===== config.mk =====
export PLATFORM = asap7
export DESIGN_NAME = usb_in_scheduler
export DESIGN_NICKNAME = d
export VERILOG_FILES = /design/src/rtl/usb_in_scheduler.sv
export SDC_FILE = /design/constraint.sdc
export NUM_CORES = 1
export LEC_CHECK = 0
export BUFFER_PORTS_ARGS = -buffer_cell BUFx4_ASAP7_75t_R
export CAP_MARGIN = 20
export CORE_MARGIN = 1
export CORE_UTILIZATION = 42
export CORNER = WC
export DETAILED_ROUTE_END_ITERATION = 12
export PLACE_DENSITY = 0.78
export REMOVE_ABC_BUFFERS = 1
export SLEW_MARGIN = 30
export SYNTH_ARGS = -nofsm -noshare
export SYNTH_HDL_FRONTEND = slang
export SYNTH_SLANG_ARGS = --single-unit

===== constraint.sdc =====
# times in ps, capacitances in fF
create_clock -name clk_i -period 1060 [get_ports clk_i]
set_input_delay 159 -clock clk_i [delete_from_list [all_inputs] [get_ports clk_i]]
set_output_delay 159 -clock clk_i [all_outputs]
set_load 0.5 [all_outputs]

===== src/rtl/usb_in_scheduler.sv =====
// Shares the USB packet transmitter between N_EP IN endpoints: STALL/NAK/DATA per IN token, data toggle, commit/rewind.
// Optional: USB_SCHED_SETUP_TOGGLE_EN makes a SETUP token preset the endpoint toggle to DATA1.
module usb_in_scheduler #(
  parameter int unsigned N_EP        = 4,
  parameter int unsigned MAX_PKT     = 64,
  parameter int unsigned ACK_TIMEOUT = 80
) (
  input  logic              clk_i,
  input  logic              rstn_i,
  input  logic              rx_token_valid_i,
  input  logic [3:0]        rx_pid_i,
  input  logic [3:0]        rx_endp_i,
  input  logic              rx_hs_valid_i,
  input  logic [N_EP-1:0]   ep_valid_i,
  input  logic [8*N_EP-1:0] ep_data_i,
  input  logic [N_EP-1:0]   ep_last_i,
  input  logic [N_EP-1:0]   ep_halt_i,
  output logic [N_EP-1:0]   ep_ready_o,
  output logic [N_EP-1:0]   ep_commit_o,
  output logic [N_EP-1:0]   ep_rewind_o,
  output logic              tx_valid_o,
  input  logic              tx_ready_i,
  output logic [3:0]        tx_pid_o,
  output logic [7:0]        tx_data_o,
  output logic              tx_nodata_o,
  output logic              tx_last_o,
  output logic [N_EP-1:0]   toggle_o
);

  localparam int unsigned SW = (N_EP > 1) ? $clog2(N_EP) : 1;
  localparam int unsigned CW = $clog2(MAX_PKT + 1);
  localparam int unsigned TW = $clog2(ACK_TIMEOUT + 1);

  localparam logic [3:0] PID_IN    = 4'b1001;
  localparam logic [3:0] PID_SETUP = 4'b1101;
  localparam logic [3:0] PID_DATA0 = 4'b0011;
  localparam logic [3:0] PID_DATA1 = 4'b1011;
  localparam logic [3:0] PID_ACK   = 4'b0010;
  localparam logic [3:0] PID_NAK   = 4'b1010;
  localparam logic [3:0] PID_STALL = 4'b1110;

  typedef enum logic [1:0] {S_IDLE, S_HS, S_DATA, S_WAIT} state_e;

  state_e            state_q, state_d;
  logic [SW-1:0]     sel_q, sel_d;
  logic [3:0]        pid_q, pid_d;
  logic [CW-1:0]     cnt_q, cnt_d;
  logic [TW-1:0]     tmr_q, tmr_d;
  logic [N_EP-1:0]   tog_q, tog_d;
  logic [N_EP-1:0]   commit_q, commit_d;
  logic [N_EP-1:0]   rewind_q, rewind_d;

  logic              tok_in_range;
  logic [SW-1:0]     tok_sel;
  logic              beat;

  assign tok_in_range = 32'(rx_endp_i) < N_EP;
  assign tok_sel      = SW'(rx_endp_i);

  assign tx_pid_o    = pid_q;
  assign toggle_o    = tog_q;
  assign ep_commit_o = commit_q;
  assign ep_rewind_o = rewind_q;

  // Next-state, transmit beat and endpoint handshake decode
  always_comb begin
    state_d     = state_q;
    sel_d       = sel_q;
    pid_d       = pid_q;
    cnt_d       = cnt_q;
    tmr_d       = tmr_q;
    tog_d       = tog_q;
    commit_d    = '0;
    rewind_d    = '0;
    tx_valid_o  = 1'b0;
    tx_data_o   = 8'h00;
    tx_nodata_o = 1'b0;
    tx_last_o   = 1'b0;
    ep_ready_o  = '0;
    beat        = 1'b0;

    case (state_q)
      S_IDLE: begin
        if (rx_token_valid_i && tok_in_range) begin
          if (rx_pid_i == PID_IN) begin
            sel_d = tok_sel;
            if (ep_halt_i[tok_sel]) begin
              state_d = S_HS;
              pid_d   = PID_STALL;
            end else if (!ep_valid_i[tok_sel]) begin
              state_d = S_HS;
              pid_d   = PID_NAK;
            end else begin
              state_d = S_DATA;
              pid_d   = tog_q[tok_sel] ? PID_DATA1 : PID_DATA0;
              cnt_d   = '0;
            end
          end
`ifdef USB_SCHED_SETUP_TOGGLE_EN
          else if (rx_pid_i == PID_SETUP) begin
            tog_d[tok_sel] = 1'b1;
          end
`endif
        end
      end
      S_HS: begin
        tx_valid_o  = 1'b1;
        tx_nodata_o = 1'b1;
        tx_last_o   = 1'b1;
        if (tx_ready_i) state_d = S_IDLE;
      end
      S_DATA: begin
        tx_valid_o = ep_valid_i[sel_q];
        tx_data_o  = ep_data_i[{sel_q, 3'b000} +: 8];
        tx_last_o  = ep_last_i[sel_q] || (cnt_q == CW'(MAX_PKT - 1));
        beat       = tx_valid_o && tx_ready_i;
        if (beat) begin
          ep_ready_o[sel_q] = 1'b1;
          cnt_d             = cnt_q + CW'(1);
          if (tx_last_o) begin
            tmr_d   = '0;
            state_d = S_WAIT;
          end
        end
      end
      S_WAIT: begin
        // ACK beats a coincident timeout; any other handshake or token loses the packet
        if (rx_hs_valid_i && rx_pid_i == PID_ACK) begin
          tog_d[sel_q]    = ~tog_q[sel_q];
          commit_d[sel_q] = 1'b1;
          state_d         = S_IDLE;
        end else if (rx_hs_valid_i || rx_token_valid_i ||
                     tmr_q >= TW'(ACK_TIMEOUT - 1)) begin
          rewind_d[sel_q] = 1'b1;
          state_d         = S_IDLE;
        end else if (tmr_q != TW'(ACK_TIMEOUT)) begin
          tmr_d = tmr_q + TW'(1);
        end
      end
      default: state_d = S_IDLE;
    endcase
  end

  always_ff @(posedge clk_i or negedge rstn_i) begin
    if (!rstn_i) begin
      state_q  <= S_IDLE;
      sel_q    <= '0;
      pid_q    <= 4'h0;
      cnt_q    <= '0;
      tmr_q    <= '0;
      tog_q    <= '0;
      commit_q <= '0;
      rewind_q <= '0;
    end else begin
      state_q  <= state_d;
      sel_q    <= sel_d;
      pid_q    <= pid_d;
      cnt_q    <= cnt_d;
      tmr_q    <= tmr_d;
      tog_q    <= tog_d;
      commit_q <= commit_d;
      rewind_q <= rewind_d;
    end
  end

endmodule


==> out/results.txt, run 1 <==
status = finished clean
Routed WL per cell = 1.70 um
#FFs+latches synth = 34
IO Pins = 88
vias in the first global route = 3,004
post-CTS setup buffers = 0
Placer Congestion = 0.541
Pwr per Cell Area = 2690 mW/mm^2
P_leak = 588 nW
core box area = 86.3 um^2
Final Power = 0.133 mW
vias per inst = 6.45
clk root buf = BUFx2
fin. max-slew vios = 0
power share of the clock group = 14.9%
Sum Neg Setup Slack = 0 ps
CTS sink cnt = 34
Area Growth Syn to Fin = 31.1%
worst path arrival time = 549 ps
FMAX = 1410 MHz
Critical Path Start Type = register
syn avg cell area = 0.126 um^2
critical path capture point type = output port
layout cell share with drive strength beyond 1 = 45.5%
post-CTS sizing = 0
worst hold path type = input port to async pin
Int Power = 0.0824 mW
non-filler cells, final = 475
Clock Latency Late Sink = 78 ps
post-synth cell types = 35
Num CTS Buffers = 5
post-synthesis cell count = 298
Worst Setup Slack, final = 352 ps
DR iter-0 viols = 77
Async SR Flop Fraction = 100%
largest net degree at the start of global routing = 35
Post-Place Worst Slack = 443 ps
post-layout min period = 708 ps
DRT antenna net count = 0
commonest cells after routing, fill and taps aside = BUFx4 (87), INVx1 (45), DFFASRHQNx1 (34), TIEHIx1 (34), AND2x2 (29)
final instance area = 49.4 um^2
clock-pin slew on the worst setup and hold paths = 48 ps
CTS tree = done
Comb power frac = 56.1%
Synthesis Warnings = 1
Die Width = 11.5 um
GRT Residual Overflow = 0
worst path required time = 901 ps
1st-pass router iterations = 3
gr usage total = 7.60%
first-pass GRT wire length = 1.34 mm
WL final = 806 um
final critical-path share of the clock period = 66.8%
Post-CTS Hold Fix Bufs = 0
Clock Path Buffers = 2
Post-Syn Area = 37.7 um^2
Die Y = 11.5 um
Net Sw Frac = 37.6%
nets = 463
top_reg_cell synth = DFFASRHQNx1
crit path kind = register to output port
DRC = 0
Setup Skew = 7.52 ps
RSZ-0062 raised after global routing = no
Initial Util = 43.7%
NetSw = 0.0500 mW
commonest non-fill, non-tap cell in the layout = BUFx4
sequential-to-total area share from yosys stat = 34.2%
Max-slew headroom = 39.3%
max-cap violations = 0
row count = 34
Diodes inserted = 0
count of endpoints failing setup in the final report = 0
Worst Path Max Fanout = 19
DPL Wire Length = 637 um
sequential share of power = 29.0%
H-tree depth = 2
DIE AREA = 132 um^2
Cells after DPL = 467
VDD IR-drop max = 1.02 mV
Final Hold Viols = 0
via count = 3,064
actual slew at the worst max-slew pin = 194 ps
Buffers on Ports = 87
Post-DP Area = 48.6 um^2
==> worst paths after layout <==
kind	from	slack (ps)	endpoint	cells past startpoint
max	state_q[1]	352	ep_ready_o[2]	5
min	rstn_i	92	tx_pid_o[2]	1
max reg2reg	state_q[1]	561	tmr_q[1]	5
min reg2reg	tx_pid_o[1]	106	tx_pid_o[1]	2
max in group asynchronous	rstn_i	919	cnt_q[0]	1
min in group clk_i	tx_pid_o[1]	106	tx_pid_o[1]	2
==> final cells by class <==
| class | count | area, um^2 |
|---|---|---|
| Tap cell | 68 | 1.98 |
| Sequential cell | 34 | 12.9 |
| Inverter | 45 | 1.97 |
| Timing Repair Buffer | 90 | 9.10 |
| Multi-Input combinational cell | 196 | 21.2 |
| Tie cell | 34 | 1.49 |
| Clock buffer | 8 | 0.816 |
| Fill cell | 488 | 36.8 |
==> metal layers <==
layer,global-route usage (%),share of wire (%),vias up,wire (um)
M5,3.45,7.3,0,59
M3,14.9,48,174,387
M2,16.2,36,1633,289
M4,2.74,8.6,60,69
M7,0,0,-,0
M1,-,-,1197,-
M6,0,0,0,0
==> power by group through the flow <==
| stage | sequential [mW] | clock, mW | combinational, mW |
|---|---|---|---|
| after floorplan | 0.0414 | 0 | 0.0504 |
| final | 0.0386 | 0.0198 | 0.0746 |
| after CTS | 0.0386 | 0.0200 | 0.0751 |
| after global routing | 0.0392 | 0.0209 | 0.0786 |
| after detailed placement | 0.0393 | 0 | 0.0749 |
| after global placement | 0.0391 | 0 | 0.0742 |
==> logic make-up (layout without fill, tap and decap cells) <==
group           count (synthesis)  count (layout)  synth area share [%]
compound gates                 79              79                  26.0
xor+xnor                        4               4                  1.70
buf+inv                        67             143                  9.48
flops                          34              34                  34.2
other cells                     1              34                 0.116
simple gates                  113             113                  28.5
==> per-stage QoR <==
stage	hold slack, ps	utilization (%)
3_3_place_gp	106	56.4
5_1_grt	91.8	57.3
2_1_floorplan	103	-
6_report	92.1	57.3
3_5_place_dp	107	56.4
4_1_cts	95.0	57.3
==> synthesized netlist by cell type (all sizes together) (4+ instances only) <==
cell	number	area (um^2)
NOR3	5	0.802
BUF	22	1.60
NAND2	13	1.14
XNOR2	4	0.642
AO221	11	1.66
OR2	16	1.43
AOI21	6	0.700
AO21	28	2.45
AND4	4	0.408
OR3	7	0.627
INV	45	1.97
OA211	18	2.10
AND2	30	2.71
NOR2	12	1.05
DFFASRHQN	34	12.9
AND3	18	1.57
AO211	5	1.17
==> registers in the layout, indices dropped and copies added, names as in the netlist <==
name,flops
cnt_q,7
ep_commit_o,4
ep_rewind_o,4
sel_q,2
state_q,2
tmr_q,7
toggle_o,4
tx_pid_o,4
==> critical path, stage by stage, from the launching register on <==
cell	delay [ps]
DFFASRHQNx1	164
INVx1	61
AND2x6	62
AND4x1	94
AND3x1	52
BUFx4	36
Note: power is estimated with default switching activity, not from simulation.
==> inputs of run 2 (changes only) <==
--- a/config.mk
+++ b/config.mk
@@ -11,7 +11,7 @@
 export CORE_UTILIZATION = 42
 export CORNER = WC
 export DETAILED_ROUTE_END_ITERATION = 12
-export PLACE_DENSITY = 0.78
+export PLACE_DENSITY = 0.8
 export REMOVE_ABC_BUFFERS = 1
 export SLEW_MARGIN = 30
 export SYNTH_ARGS = -nofsm -noshare
==> constraint.sdc (replaced) <==
# times in ps, capacitances in fF
create_clock -name clk_i -period 640 [get_ports clk_i]
set_input_delay 96 -clock clk_i [delete_from_list [all_inputs] [get_ports clk_i]]
set_output_delay 96 -clock clk_i [all_outputs]
set_load 0.5 [all_outputs]
==> run 2 against run 1 <==
Effect of this change: sequential cell count is the same; via count grew 2.0%; sequential power grew 55%; die area is the same; first-iteration DRC count shrank 38%; final area grew 0.65%; clock power grew 72%; cell count grew 0.84%; clock-buffer cell count shrank 1; routed wire length grew 5.6%; worst hold slack lost 67 ps; utilization grew 0.37 points; critical path type unchanged; largest power group unchanged; highest routed layer unchanged.
==> out/results.txt, run 2 (synthesis results as in run 1) <==
status = finished clean
CP max stage delay = 122 ps (-41 ps)
RSZ-0062 raised after global routing = no
Int Power = 0.138 mW (+68%)
via count = 3,124 (+2.0%)
Max-slew headroom = 53.0% (+14 points)
first-pass GRT wire length = 1.39 mm (+3.8%)
H-tree depth = 2 (unchanged)
gr usage total = 7.93% (+0.33 points)
IO Pins = 88 (unchanged)
worst-path cell chain = BUFx2 -> AND2x2 -> AO21x1 -> OR2x2 -> OA211x2 -> BUFx4
non-filler cells, final = 479 (+0.84%)
Area Growth Syn to Fin = 32.0%
power share of the clock group = 15.3% (+0.4 points)
Setup Skew = 7.91 ps (+0.389 ps)
M2 wire length = 297 um (+2.8%)
count of endpoints failing setup in the final report = 0 (unchanged)
Worst Path Max Fanout = 27 (+8)
Num CTS Buffers = 5 (unchanged)
actual slew at the worst max-slew pin = 150 ps (-43.7 ps)
WL M4 = 93 um (+35%)
1st-pass router iterations = 4 (+1)
DRT antenna net count = 0 (unchanged)
DIE AREA = 132 um^2 (unchanged)
DPL Wire Length = 668 um (+4.8%)
Comb power frac = 58.0% (+1.9 points)
R2R depth = 6 (+1)
Critical Path Start Type = register
Die Width = 11.5 um (unchanged)
Fin Hold WS = 24.7 ps (-67.3 ps)
Clock Path Buffers = 2 (unchanged)
Final Hold Viols = 0 (unchanged)
M3 routed wirelength = 395 um (+2.1%)
Initial Util = 43.7% (unchanged)
row count = 34 (unchanged)
crit path kind = register to output port
vias in the first global route = 3,015 (+0.37%)
core box area = 86.3 um^2 (unchanged)
NetSw = 0.0845 mW (+69%)
Clock Latency Late Sink = 79 ps (about the same)
layout cell share with drive strength beyond 1 = 46.0% (+0.53 points)
Placer Congestion = 0.564 (+4.3%)
final critical-path share of the clock period = 95.0%
largest net degree at the start of global routing = 35 (unchanged)
post-CTS setup buffers = 0 (unchanged)
clk root buf = BUFx2
worst hold path type = input port to async pin
CTS sink cnt = 34 (unchanged)
Die Y = 11.5 um (unchanged)
Routed WL per cell = 1.78 um (+4.7%)
final instance area = 49.7 um^2 (+0.65%)
post-CTS sizing = 0 (unchanged)
P_leak = 594 nW (+0.96%)
Post-DP Area = 48.9 um^2 (+0.60%)
CTS tree = done
nets = 467 (+0.86%)
Fillers = 470 (-3.7%)
FMAX = 1640 MHz
commonest cells after routing, fill and taps aside = BUFx4 (87), INVx1 (45), DFFASRHQNx1 (34), TIEHIx1 (34), AND2x2 (29)
Buffers on Ports = 87 (unchanged)
Critical-path top delay cell = DFFASRHQNx1
Diodes inserted = 0 (unchanged)
commonest non-fill, non-tap cell in the layout = BUFx4
fin. max-slew vios = 0 (unchanged)
Net Sw Frac = 37.8% (+0.25 points)
critical path capture point type = output port
DR iter-0 viols = 48 (-38%)
Post-CTS Hold Fix Bufs = 0 (unchanged)
Pwr per Cell Area = 4490 mW/mm^2 (+67%)
worst path arrival time = 512 ps (-37 ps)
worst path required time = 544 ps (-357 ps)
clock-pin slew on the worst setup and hold paths = 52 ps (+5 ps)
max-cap violations = 0 (unchanged)
Top Registers = cnt_q (7), tmr_q (7)
DRC = 0 (unchanged)
post-layout min period = 608 ps
WL final = 851 um (+5.6%)
sequential share of power = 26.7% (-2.3 points)
Sum Neg Setup Slack = 0 ps (unchanged)
Cells after DPL = 471 (+0.86%)
Final Core Density = 57.7% (+0.37 points)
GRT Residual Overflow = 0 (unchanged)
VDD IR-drop max = 1.35 mV (+32%)
vias per inst = 6.52 (+1.1%)
## run 2: critical path, delay by kind of cell (launching register included)
family          cells  cell delay [ps]
flops               1              122
compound gates      2               86
simple gates        2               92
buf+inv             2              129
## run 2: path summary, 6_finish.rpt
| kind | start | end | slack [ps] |
|---|---|---|---|
| min in group clk_i | rx_endp_i[0] | sel_q[0] | 58 |
| worst min register to register | tx_pid_o[1] | tx_pid_o[1] | 106 |
| worst min-delay path | rstn_i | tx_pid_o[1] | 25 |
| max in group asynchronous | rstn_i | toggle_o[0] | 563 |
| worst max-delay path | sel_q[1] | tx_data_o[7] | 32 |
| worst max register to register | sel_q[1] | tmr_q[6] | 134 |
## run 2: power groups by stage
stage	sequential (mW)	combinational [mW]	clock, mW
after floorplan	0.0685	0.0834	0
after global placement	0.0607	0.128	0
after detailed placement	0.0609	0.130	0
after CTS	0.0596	0.130	0.0344
after global routing	0.0605	0.136	0.0360
final	0.0597	0.130	0.0341
## run 2: metrics by stage
step	setup WS, ps	power (mW)
floorplan	-35.3	0.152
global placement	132	0.189
detailed placement	129	0.190
CTS	29.9	0.224
global route	10.9	0.233
finish	31.8	0.223
## run 2: layer usage
metal  track usage, %  vias up  share of wire [%]
M1                  -     1205                  -
M2               16.8     1627                 35
M3               15.2      232                 46
M4               3.25       60                 11
M5               3.70        0                7.6
M6                  0        0                  0
M7                  0        -                  0
## run 2: final cells by class
cell class / instances / area [um^2] / share of cell area (%)
flip-flops and latches: 34 / 12.9 / 25.9
clock buffers: 7 / 0.773 / 1.55
repair buffers: 94 / 9.39 / 18.9
tie cells: 34 / 1.49 / 2.99
inverters: 45 / 1.97 / 3.96
well taps: 68 / 1.98 / 3.99
clock inverters: 1 / 0.0729 / 0.147
multi-input cells: 196 / 21.2 / 42.6
==> inputs of run 3 (changes only) <==
--- a/config.mk
+++ b/config.mk
@@ -5,14 +5,16 @@
 export SDC_FILE = /design/constraint.sdc
 export NUM_CORES = 1
 export LEC_CHECK = 0
+export ABC_AREA = 1
 export BUFFER_PORTS_ARGS = -buffer_cell BUFx4_ASAP7_75t_R
 export CAP_MARGIN = 20
 export CORE_MARGIN = 1
-export CORE_UTILIZATION = 42
+export CORE_UTILIZATION = 35
 export CORNER = WC
 export DETAILED_ROUTE_END_ITERATION = 12
-export PLACE_DENSITY = 0.8
+export PLACE_DENSITY = 0.7
 export REMOVE_ABC_BUFFERS = 1
+export SETUP_SLACK_MARGIN = 50.0
 export SLEW_MARGIN = 30
 export SYNTH_ARGS = -nofsm -noshare
 export SYNTH_HDL_FRONTEND = slang
==> run 3 against run 2 <==
Effect of this change: die area is 29% higher; synthesized cell count is 17% higher; maximum frequency is 7.5% higher; utilization is 11 points lower; worst hold slack better by 8.8 ps; largest cell class unchanged; non-clock buffer count is 2 lower; cell count is 14% higher; largest power group unchanged; clock-buffer cell count is 2 lower.
==> out/results.txt, run 3 <==
H-tree depth = 2 (unchanged)
worst path arrival time = 470 ps (-42 ps)
commonest cells after routing, fill and taps aside = BUFx4 (92), INVx1 (54), OAI21x1 (43)
IO Pins = 88 (unchanged)
largest cells by area after synthesis = DFFASRHQNx1 (30%), OAI21x1 (12%), NAND2x1 (8.0%), NOR2x1 (7.0%), INVx1 (5.5%)
clk root buf = BUFx4
most frequent cell after synthesis = INVx1
FMAX = 1770 MHz (+7.5%)
DRT antenna net count = 0 (unchanged)
worst path required time = 544 ps (about the same)
leading area contributor after synthesis = DFFASRHQNx1
#FFs+latches synth = 34 (unchanged)
RSZ-0062 raised after global routing = no
Synthesis Warnings = 1 (unchanged)
Post-CTS Hold Fix Bufs = 0 (unchanged)
Num CTS Buffers = 5 (unchanged)
VDD IR-drop max = 1.61 mV (+20%)
area share of the largest cell type after synthesis = 30.2% (-4.0 points)
GRT Residual Overflow = 0 (unchanged)
Fillers = 624 (+33%)
Area Growth Syn to Fin = 29.5%
Pwr per Cell Area = 4300 mW/mm^2 (-4.2%)
P_leak = 611 nW (+2.8%)
nets = 524 (+12%)
commonest non-fill, non-tap cell in the layout = BUFx4
Diodes inserted = 0 (unchanged)
Worst Path Max Fanout = 13 (-52%)
post-layout min period = 566 ps (-42.2 ps)
Max-slew headroom = 48.3% (-4.7 points)
Clock Latency Late Sink = 81 ps (+3 ps)
top_reg_cell synth = DFFASRHQNx1
sequential share of power = 22.4% (-4.3 points)
status = finished clean
clock-pin slew on the worst setup and hold paths = 35 ps (-18 ps)
Net Sw Frac = 49.8% (+12 points)
Top Registers = cnt_q (7), tmr_q (7)
Buffers on Ports = 87 (unchanged)
WL final = 952 um (+12%)
Clock Path Buffers = 2 (unchanged)
Initial Util = 36.0% (-7.7 points)
Final Hold Viols = 0 (unchanged)
vias per inst = 6.04 (-7.4%)
CTS tree = done
Placer Congestion = 0.530 (-6.1%)
actual slew at the worst max-slew pin = 166 ps (+15.1 ps)
Setup Skew = 5.31 ps (-2.61 ps)
critical path capture point type = output port
row count = 40 (+18%)
Post-Syn Area = 42.7 um^2 (+13%)
1st-pass router iterations = 3 (-1)
Die Width = 13.0 um (+14%)
count of endpoints failing setup in the final report = 0 (unchanged)
Sum Neg Setup Slack = 0 ps (unchanged)
max-cap violations = 0 (unchanged)
crit path kind = register to output port
vias in the first global route = 3,218 (+6.7%)
first-pass GRT wire length = 1.54 mm (+11%)
layout cell share with drive strength beyond 1 = 30.6% (-15 points)
Int Power = 0.119 mW (-14%)
Routed WL per cell = 1.74 um (-2.2%)
Critical Path Start Type = register
Final Power = 0.237 mW (+6.3%)
gr usage total = 7.09% (-0.83 points)
fin. max-slew vios = 0 (unchanged)
Comb power frac = 64.2% (+6.2 points)
DRC = 0 (unchanged)
largest net degree at the start of global routing = 35 (unchanged)
DR iter-0 viols = 50 (+4.2%)
Async SR Flop Fraction = 100% (unchanged)
worst reg-to-reg setup slack = 182 ps (+48 ps)
sequential-to-total area share from yosys stat = 30.2% (-4.0 points)
Critical-path top delay cell = DFFASRHQNx1
post-synthesis cell count = 349 (+17%)
Die Y = 13.0 um (+14%)
Synth top cells by count = INVx1 (54), OAI21x1 (43), NAND2x1 (39), DFFASRHQNx1 (34), NOR2x1 (34)
worst hold path type = input port to async pin
CP max stage delay = 146 ps (+24 ps)
worst-path cell chain = NOR2x1 -> AO22x1 -> OA21x2 -> BUFx4
syn avg cell area = 0.122 um^2 (-3.3%)
CTS sink cnt = 34 (unchanged)
final critical-path share of the clock period = 88.4% (-6.6 points)
post-synth cell types = 28 (-20%)
core box area = 118 um^2 (+37%)
via count = 3,308 (+5.9%)
power share of the clock group = 13.4% (-1.9 points)
DPL Wire Length = 774 um (+16%)
NetSw = 0.118 mW (+40%)
DIE AREA = 170 um^2 (+29%)
[run 3: cells by family after synthesis]
family	synth area share, %
buf+inv	10.6
flops	30.2
simple gates	30.0
compound gates	29.1
other cells	0.103
[run 3: path summary, 6_finish.rpt]
| check | from | to | depth (start not counted) |
|---|---|---|---|
| min in group clk_i | rx_endp_i[1] | sel_q[1] | 2 |
| min reg2reg | tx_pid_o[1] | tx_pid_o[1] | 2 |
| max in group asynchronous | rstn_i | cnt_q[5] | 1 |
| max reg2reg | sel_q[1] | state_q[1] | 7 |
| min | rstn_i | tx_pid_o[2] | 1 |
| max | sel_q[1] | tx_data_o[6] | 4 |
[run 3: power by group through the flow]
stage	sequential, mW	clock (mW)	combinational, mW
2_1_floorplan	0.0560	0	0.107
3_3_place_gp	0.0571	0	0.147
3_5_place_dp	0.0572	0	0.148
4_1_cts	0.0531	0.0324	0.153
5_1_grt	0.0538	0.0339	0.161
6_report	0.0532	0.0318	0.152
[run 3: worst max-delay path: cells and delay by family, from the launching register on]
family          cells  cell delay, ps
flops               1             146
compound gates      2             101
simple gates        1             101
buf+inv             1              39
[run 3: per-stage QoR]
step | hold WS, ps | instance area [um^2] | setup WS [ps] | instances | utilization (%)
detailed placement | 107 | 54.1 | 118 | 538 | 45.7
finish | 33.5 | 55.2 | 73.9 | 548 | 46.7
CTS | 34.0 | 55.2 | 72.7 | 548 | 46.7
floorplan | 67.8 | 42.7 | 125 | 368 | -
global placement | 106 | 54.1 | 127 | 538 | 45.7
global route | 34.3 | 55.2 | 55.1 | 548 | 46.7
[run 3: layout make-up]
| cell class | count | area (um^2) | share of cell area [%] |
|---|---|---|---|
| multi-input combinational | 235 | 25.3 | 45.9 |
| inverter | 65 | 3.11 | 5.62 |
| tap | 80 | 2.33 | 4.22 |
| timing repair buffer | 92 | 9.32 | 16.9 |
| sequential | 34 | 12.9 | 23.3 |
| clock buffer | 5 | 0.510 | 0.924 |
| clock inverter | 3 | 0.248 | 0.449 |
| tie | 34 | 1.49 | 2.69 |
[run 3: routing by layer]
layer	up-vias	wire, um	track usage (%)
M1	1334	-	-
M2	1762	369	17.3
M3	182	443	13.7
M4	30	118	2.24
M5	0	22	1.52
M6	0	0	0
M7	-	0	0
[run 3: timing repair]
item                       CTS  global route
setup buffers                2             0
resized for setup            2             0
setup endpoints to repair    9             0
